==> src/rtl/top_hc595.sv <==
// 8-bit serial-in / parallel-out shift register with output storage register (single-clock 74HC595).
// Define HC595_OE_TRISTATE_EN to float Qa..Qh when OUTPUTENABLE=1; otherwise they are driven 0.
module top_hc595 (
  input  logic SHIFTCLOCK,
  input  logic RESET,
  input  logic A,
  input  logic LATCHCLOCK,
  input  logic OUTPUTENABLE,
  output logic Qa,
  output logic Qb,
  output logic Qc,
  output logic Qd,
  output logic Qe,
  output logic Qf,
  output logic Qg,
  output logic Qh,
  output logic SQh
);

  logic [7:0] sr_reg;
  logic [7:0] st_reg;
  logic       lc_reg;
  logic       latch_fire;
  wire  [7:0] q_bus;

  // Only a sampled 0->1 transition of the strobe loads the storage register.
  assign latch_fire = LATCHCLOCK & ~lc_reg;

  // The storage register captures sr_reg before this edge's shift lands.
  always_ff @(posedge SHIFTCLOCK) begin
    if (RESET) begin
      sr_reg <= 8'h00;
      st_reg <= 8'h00;
      lc_reg <= 1'b0;
    end else begin
      sr_reg <= {sr_reg[6:0], A};
      lc_reg <= LATCHCLOCK;
      if (latch_fire) begin
        st_reg <= sr_reg;
      end
    end
  end

  generate
    for (genvar gi = 0; gi < 8; gi++) begin : g_out
`ifdef HC595_OE_TRISTATE_EN
      assign q_bus[gi] = OUTPUTENABLE ? 1'bz : st_reg[gi];
`else
      assign q_bus[gi] = ~OUTPUTENABLE & st_reg[gi];
`endif
    end
  endgenerate

  assign Qa  = q_bus[0];
  assign Qb  = q_bus[1];
  assign Qc  = q_bus[2];
  assign Qd  = q_bus[3];
  assign Qe  = q_bus[4];
  assign Qf  = q_bus[5];
  assign Qg  = q_bus[6];
  assign Qh  = q_bus[7];
  assign SQh = sr_reg[7];

endmodule

==> config.mk <==
export PLATFORM = ihp-sg13g2
export DESIGN_NAME = top_hc595
export DESIGN_NICKNAME = d
export VERILOG_FILES = /design/src/rtl/top_hc595.sv
export SDC_FILE = /design/constraint.sdc
export NUM_CORES = 1
export LEC_CHECK = 0
export BUFFER_PORTS_ARGS = -buffer_cell sg13g2_buf_2
export CAP_MARGIN = 20
export CORE_MARGIN = 17
export CORE_UTILIZATION = 30
export CTS_CLUSTER_DIAMETER = 40
export DETAILED_ROUTE_END_ITERATION = 16
export GPL_TIMING_DRIVEN = 0
export PLACE_DENSITY_LB_ADDON = 0.2
export SYNTH_ARGS = -nofsm -noshare
export SYNTH_HDL_FRONTEND = slang
export SYNTH_SLANG_ARGS = --single-unit
==> constraint.sdc <==
create_clock -name SHIFTCLOCK -period 0.8 [get_ports SHIFTCLOCK]
set_input_delay 0.16 -clock SHIFTCLOCK [delete_from_list [all_inputs] [get_ports SHIFTCLOCK]]
set_output_delay 0.16 -clock SHIFTCLOCK [all_outputs]
set_load 0.005 [all_outputs]
* Yosys cells after proc, flatten, opt, wreduce, memory -nomap -nowiden
Cells that the tools add are included.
Storage, ports and cells: memory bits (read-only) 0, output and inout port bits 9, bits in writable memories 0, memories kept 0, bits in latches 0, bits of input ports 5, word-level logic and storage cells 14, flip-flop bits (word level) 17
Cells by class: add/sub/neg operators 0, order comparisons 0, divide/modulo/power cells 0, multiplexer cells 0, shift-type cells 0, eq/ne operators 0, $mul 0, reduce and logical (&&, ||, !) cells 0, bitwise logic cells 11
Operators with widths (number):
- $and 1x1->1 | 9
- $not 1->1 | 2

* Longest topological paths before layout
Gate-level depths: netlist of the first run.
depth after elaboration 2, gate-level depth with buffers 4

* Least setup slack after synthesis of the first run
No wires, ideal clock.
path kind input to register, start input LATCHCLOCK, end register st_reg[0], setup slack 190 ps, required time 678 ps, arrival 488 ps, stages 3, path buffers 1, cells stage by stage nor2b_2 > buf_8 > mux2_1
Between the ends: word-level cells in the longest chain between the ends 1
RTL lines:
- start: declaration | line 7 | input logic LATCHCLOCK,
- $and 1x1->1 | line 27 | assign latch_fire = LATCHCLOCK & ~lc_reg;
- end signal: assignment | line 39 | st_reg <= sr_reg;
- end: declaration | line 21 | logic [7:0] st_reg;
Every way passes these cells. A chain may end at the register's enable or synchronous reset.

==> results of run 1 <==
layout make-up:
| type | count | area [sq um] |
|---|---|---|
| Clock buffer | 5 | 45.36 |
| Timing Repair Buffer | 14 | 125.2 |
| Fill cell | 245 | 2341 |
| Sequential cell | 17 | 832.8 |
| Multi-Input combinational cell | 35 | 393.7 |
| Tie cell | 17 | 123.4 |
| Clock inverter | 3 | 16.33 |
| Buffer | 3 | 70.76 |
cells by family (layout without fill, tap and decap cells):
group                  Yosys count  count (layout)  share of synthesized area (%)
other                            1              17                         0.5563
buffers and inverters            3              25                          5.424
and+or+nand+nor                 27              27                          19.05
muxes                            8               8                          11.13
DFF                             17              17                          63.84
stage by stage:
| step | area, sq um | hold slack [ns] |
|---|---|---|
| floorplan | 1421 | 0.2489 |
| global placement | 1530 | 0.2609 |
| detailed placement | 1544 | 0.2611 |
| CTS | 1608 | 0.1145 |
| global route | 1608 | 0.09719 |
| finish | 1608 | 0.1202 |
metal layers:
layer   up-vias  global-route usage, %  part of all wire (%)
Metal4        0                      0                   1.1
Metal5        -                      0                     0
Metal1      247                      -                     -
Metal2      187                  7.914                    50
Metal3        4                  5.450                    49
worst max-delay path, delay by kind of cell:
kind / cells / cell delay [ns]
buffers and inverters: 4 / 0.46
muxes: 1 / 0.11
and+or+nand+nor: 1 / 0.06
cells in the final DEF (no fill, tap or decap), drive strengths merged:
master / count
buf: 22
dfrbpq: 17
tiehi: 17
mux2: 8
nor2b: 27
inv: 3
how the worst max path moves through the flow:
stage,startpoint,to,slack (ns),cells after the start
after floorplan,LATCHCLOCK,st_reg[0]$_SDFFE_PP0P_,0.19,3
after global placement,LATCHCLOCK,st_reg[2]$_SDFFE_PP0P_,0.10,4
after detailed placement,RESET,st_reg[2]$_SDFFE_PP0P_,-0.22,6
after CTS,RESET,st_reg[2]$_SDFFE_PP0P_,0.06,6
after global routing,RESET,st_reg[1]$_SDFFE_PP0P_,0.004,6
final,RESET,st_reg[0]$_SDFFE_PP0P_,0.08,6
power by group:
part	internal, W	total, W	switching [W]
Combinational	0.0000440	0.0000789	0.0000350
Clock	0.000135	0.000331	0.000196
Sequential	0.00116	0.00116	0.00000240
timing repair:
item                                    in CTS  in global routing
endpoints found under the setup margin       6                  0
resized for setup                            1                  0
setup buffers                                0                  0
==> out/results.txt, run 1 <==
In the post-synthesis netlist, the biggest area contributors are sg13g2_dfrbpq_1 64%, sg13g2_nor2b_1 18%, sg13g2_mux2_1 11%, sg13g2_buf_8 5.4%, sg13g2_nor2b_2 0.97%. For the worst setup path, the data required time is 0.87 ns. The tightest min-delay check is of the primary input to flop type.

The worst hold path depth is 2, and the total power of the final layout is 0.001571 W. The register bit count reported by yosys is 17, and the die width is 99.95 um. Entering global routing, the biggest net connects 9 pins. The post-route netlist has 23.40% of its cells at a drive strength greater than 1. The number of vias per cell was 4.660.

The die outline area was 9989 sq um; the number of remaining DRC errors was 0. Buffers inserted during clock tree synthesis total 5. Summed over all cells, the static leakage comes to 153.7 nW.

The flow inserted 0 tap cells. The tool flagged a number of max-cap violations equal to 0. 14 I/O pins were placed.

Post-synthesis average cell area: 23.30 sq um. The final critical-path required period is 0.7201 ns. The initial utilization of the core area, before any placement, comes to 33.04%. Relative to the synthesized area, the layout overhead comes to 23.23%.

The logs give 0.19 ns for the minimum setup slack among reg-to-reg paths and 2 for the number of optimization iterations in the first detailed-route pass. Fraction of the cycle the final worst path needs: 90.01%. The tools report the final weighted congestion in routability-driven placement as 0.4552. For the worst-skew pair, the clock arrives at the later sink with an insertion delay of 0.19 ns. Dividing the detail-routed wire length by the instance count gives 19.99 um. The synthesized netlist occupies a cell area of 1305 sq um.

Total grt overflow: 0. The worst slack at placement came out at -0.2196 ns. Static timing analysis puts the maximum clock frequency at 1.389 GHz. Global routing used 3.270% of the available tracks. The worst register-to-register path begins at lc_reg$_SDFF_PP0_. Measured on the finished design, the core utilization comes to 40.72%. The area of the core region was 3948 sq um. For the setup slack after layout, the log shows 0.07991 ns.

Clock-pin slew was measured on the worst setup and hold paths at 0.05 ns. Ranked by instance count, the synthesized netlist is headed by 26 x sg13g2_nor2b_1, 17 x sg13g2_dfrbpq_1, 8 x sg13g2_mux2_1. The critical path goes through buf_8 > buf_1 > buf_8 > buf_2 > nor2b_1 > mux2_1. The post-route antenna net violation count was 0.

The total Metal3 wirelength after detailed routing is 913 um. Once placement completed, the tool counted placed cells totaling 86. The startpoint of the tightest hold check path is A. 0 antenna diodes ended up in the layout. Critical path startpoint category: a primary input.

Of the post-synthesis cell area, the dominant cell type holds 63.84%. The wire length of the first global-routing pass was 3.204 mm. In this run the tightest slew margin relative to its limit is 92.90%. The category of the most critical setup path is primary input to flop. TritonCTS built the clock tree.

The tools report the count of vias placed by the detailed router as 438. Setup violations remaining at the end of the flow were counted as 0. For the synthesis warning total, the log shows 1. The number of distinct library cells after synthesis was 6.

For this block, wires on Metal2 add up to 946 um. On the final layout, the worst clock skew is 0.003329 ns. The run gives 16 as the site row count. For hold timing, the worst endpoint is sr_reg[0]$_SDFF_PP0_.

The initial antenna violation count is 0, and the data arrival time of the worst path is 0.79 ns. Power spread over the standard cell area amounts to 977.2 nW/um^2. The most instantiated flip-flop cell in the synthesis netlist is sg13g2_dfrbpq_1. The tree is rooted in a sg13g2_buf_2.

The max-slew violation count is 0, and the number of sinks on the clock net is 17. Adding up every negative setup slack in the final design gives 0 ns. The tools report the quantity of hold-fixing buffers added after cts as 0. The endpoint identified for the worst register-to-register timing path is st_reg[1]$_SDFFE_PP0P_. The logs give 0 for the hold violation count in the final report and 94 for the number of non-filler instances in the completed layout. Once detailed placement completed, the half-perimeter wirelength came to 1.384 mm. The synthesized design spends more area on one cell type than any other, namely sg13g2_dfrbpq_1. The H-tree depth is 2. For this run, the slowest stage of the critical path takes 0.17 ns.

In this run the deepest clock path goes through 2 buffers. The height of the die is 99.95 um. Wires add up to 1.879 mm. The critical path endpoint category is a flop.

The most repeated cell in the gate-level netlist after synthesis was sg13g2_nor2b_1. Detailed routing placed a total of 20 um of wire on Metal4. The run finished with clean final reports. At the pin with the least slew margin, the transition time is 0.1781 ns. Counting stages on the worst path, the most repeated cell is sg13g2_buf_8. Of the synthesized area, sequential elements account for 63.84%. Synthesis produced a netlist whose cell count is 56.

After the first detailed-routing iteration, the DRC count stood at 45. The worst-case IR drop observed on VDD is 2944 uV. The number of buffers added on ports came out at 12.

The number of nets in the final layout came out at 98. Setup repair after global routing left no endpoint under its margin. The path depth of the worst reg2reg path was 3; the largest fanout on the critical path was 8. The max-fanout violation count came out at 0. The slowest stage of the critical path belongs to the cell sg13g2_buf_1. Number of global-route vias before repair: 490.
(Power assumes the default switching activity.)
==> inputs of run 2 (changes only) <==
--- a/config.mk
+++ b/config.mk
@@ -11,2 +11,3 @@
 export CORE_UTILIZATION = 30
+export CTS_BUF_LIST = sg13g2_buf_4 sg13g2_buf_8
 export CTS_CLUSTER_DIAMETER = 40
==> constraint.sdc (replaced) <==
create_clock -name SHIFTCLOCK -period 0.8 [get_ports SHIFTCLOCK]
set_input_delay 0.04 -clock SHIFTCLOCK [delete_from_list [all_inputs] [get_ports SHIFTCLOCK]]
set_output_delay 0.04 -clock SHIFTCLOCK [all_outputs]
set_load 0.005 [all_outputs]
==> out/results.txt, run 2 (synthesis gave the netlist of run 1 again) <==
The die is 99.95 um tall. The number of diodes added for antenna fixing was 0; the growth of design area from synthesis to finish was 26.43%. After floorplanning, the core was sized to cover 3948 sq um. The data required time at the worst endpoint was 0.87 ns. Clock-pin slew was measured on the worst setup and hold paths at 0.04 ns.

The clock insertion delay at the later pin of the skew report is 0.18 ns. The filler cells instantiated in the layout total 244. Setup repair after global routing left no endpoint under its margin.

The initial antenna violation count was 0. The number of sinks on the clock net is 17, and the H-tree depth is 2. The category of the most critical setup path was primary input to flop. After detailed routing, the number of vias per cell comes to 4.558. Setup violations remaining at the end of the flow were counted as 0. Of all nets on the critical path, the largest fanout is 8. Max-fanout violation count: 0. At the worst endpoint, the arrival time is 0.74 ns.

For the final routed database, the setup TNS stands at 0 ns. The tools report the number of nets in the final layout as 99. The global-route track usage on Metal4 is 0%, and the die outline area is 9989 sq um. After detailed routing, the average wire length per cell comes to 19.72 um.

The layer with the highest usage after global routing was Metal2. After detailed routing, the wire length on Metal2 is 961 um. The tool flagged a number of max-cap violations equal to 0. The flow inserted 0 tap cells.

The logs give 433 for the count of vias placed by the detailed router and 0 for the hold violation count in the final report. Once the floorplan was initialized, standard cells occupied 33.04% of the core. Derived from the worst setup path, the maximum achievable clock frequency is 1.490 GHz.

The run gives 3.196 mm as the wire length of the first global-routing pass. Leaving out fill and tap cells, the most frequent cell in the layout is sg13g2_nor2b_1. The run gives 0 as the quantity of hold-fixing buffers added after cts. Leaving out fill and tap cells, the most frequent cells in the layout are 26 x sg13g2_nor2b_1, 17 x sg13g2_dfrbpq_1, 17 x sg13g2_tiehi, 12 x sg13g2_buf_2, 8 x sg13g2_mux2_1. The max-slew violation count was 0; the routed wire length was 1.873 mm.

The run gives 1.384 mm as the HPWL after detailed placement. VDD sags by at most 3224 uV. For this run, design rule violations remaining after detail routing come to 0. Number of buffers added on ports: 12. The post-route antenna net violation count came out at 0.

The total power of the final layout came out at 0.001690 W. The tools report the critical path endpoint category as a flop. Entering global routing, the biggest net connects 9 pins. After detailed routing, the Metal4 layer carries 5 um of wire.

The flow ran to the end, and the final reports show no timing, DRC or antenna violations. CTS placed an instance of sg13g2_buf_4 at the clock tree root. Once the clock tree was built, the setup fixing pass inserted 0 buffers. In this run the core area contains 16 standard-cell rows. The maximum buffer depth of the clock tree was 2; the final critical-path required period was 0.6712 ns. In this run the power density over the cells is 1025 nW/um^2. STA classifies the critical path startpoint as a primary input. The largest clock skew in the final design is 0.001649 ns, and the number of optimization iterations in the first detailed-route pass is 3.

The number of placed I/O pins came out at 14. Post-CTS repair changed the size of 0 cells. The tools report the Metal2 demand-to-capacity share in global routing as 7.765%.

The number of global-route vias before repair came out at 488. The path class of the tightest hold or removal check is primary input to flop. Minimum setup slack among reg-to-reg paths: 0.19 ns. For the pin with the worst max-slew slack, the measured transition is 0.1819 ns. TritonCTS built the clock tree. The tools report the initial DRC count as 36.

For this run, the total global-route usage over all layers was measured as 3.238%. In the finished design, the share of the clock period the worst path needs comes to 83.91%. The die width is 99.95 um. The logs give 5 for the TritonCTS buffer count and 0 for the total grt overflow.

In this run the static leakage power is 152.1 nW. At the end of routability-driven placement, the weighted congestion stood at 0.4552. For this run, global-route usage on Metal3 was measured as 5.450%.

After detailed routing, the Metal3 layer carries 906 um of wire. The fraction of final layout cells sized beyond drive strength 1 came out at 22.11%. The tools report the relative max-transition margin as 92.74%.
-- run 2: critical path: stages --
cell and delay (ns):
sg13g2_buf_8 0.05, sg13g2_buf_1 0.17, sg13g2_buf_8 0.12, sg13g2_buf_1 0.16, sg13g2_nor2b_1 0.07, sg13g2_mux2_1 0.12
-- run 2: area by class of cell --
class / instances / area [sq um] / share of cell area (%)
clock buffer: 5 / 72.58 / 4.400
tie: 17 / 123.4 / 7.481
clock inverter: 3 / 16.33 / 0.9901
multi-input combinational: 35 / 393.7 / 23.87
timing repair buffer: 15 / 139.7 / 8.471
sequential: 17 / 832.8 / 50.50
buffer: 3 / 70.76 / 4.290
-- run 2: worst paths after layout --
path,startpoint,depth (start not counted),end
max,RESET,6,st_reg[2]$_SDFFE_PP0P_
min,LATCHCLOCK,2,lc_reg$_SDFF_PP0_
max reg2reg,lc_reg$_SDFF_PP0_,3,st_reg[1]$_SDFFE_PP0P_
min reg2reg,sr_reg[3]$_SDFF_PP0_,1,sr_reg[4]$_SDFF_PP0_
-- run 2: routing by layer --
| layer | up-vias | share of wire, % |
|---|---|---|
| Metal5 | - | 0 |
| Metal4 | 0 | 0.27 |
| Metal3 | 2 | 48 |
| Metal2 | 179 | 51 |
| Metal1 | 252 | - |
-- run 2: stage by stage --
stage                     setup WS (ns)  hold WS [ns]  area (sq um)  util, %  std cells
after floorplan                  0.2296        0.1050          1421        -         72
after global placement           0.2077        0.1903          1530    38.74         84
after detailed placement       -0.09965        0.1956          1544    39.11         86
after CTS                       0.09428      0.001849          1633    41.36         94
after global routing            0.01666      0.002280          1649    41.77         95
final                            0.1288       0.01147          1649    41.77         95
-- run 2: where the power goes --
part / internal (W) / switching (W)
Sequential: 0.00116 / 0.00000239
Clock: 0.000240 / 0.000202
Combinational: 0.0000460 / 0.0000350
Total: 0.00145 / 0.000239
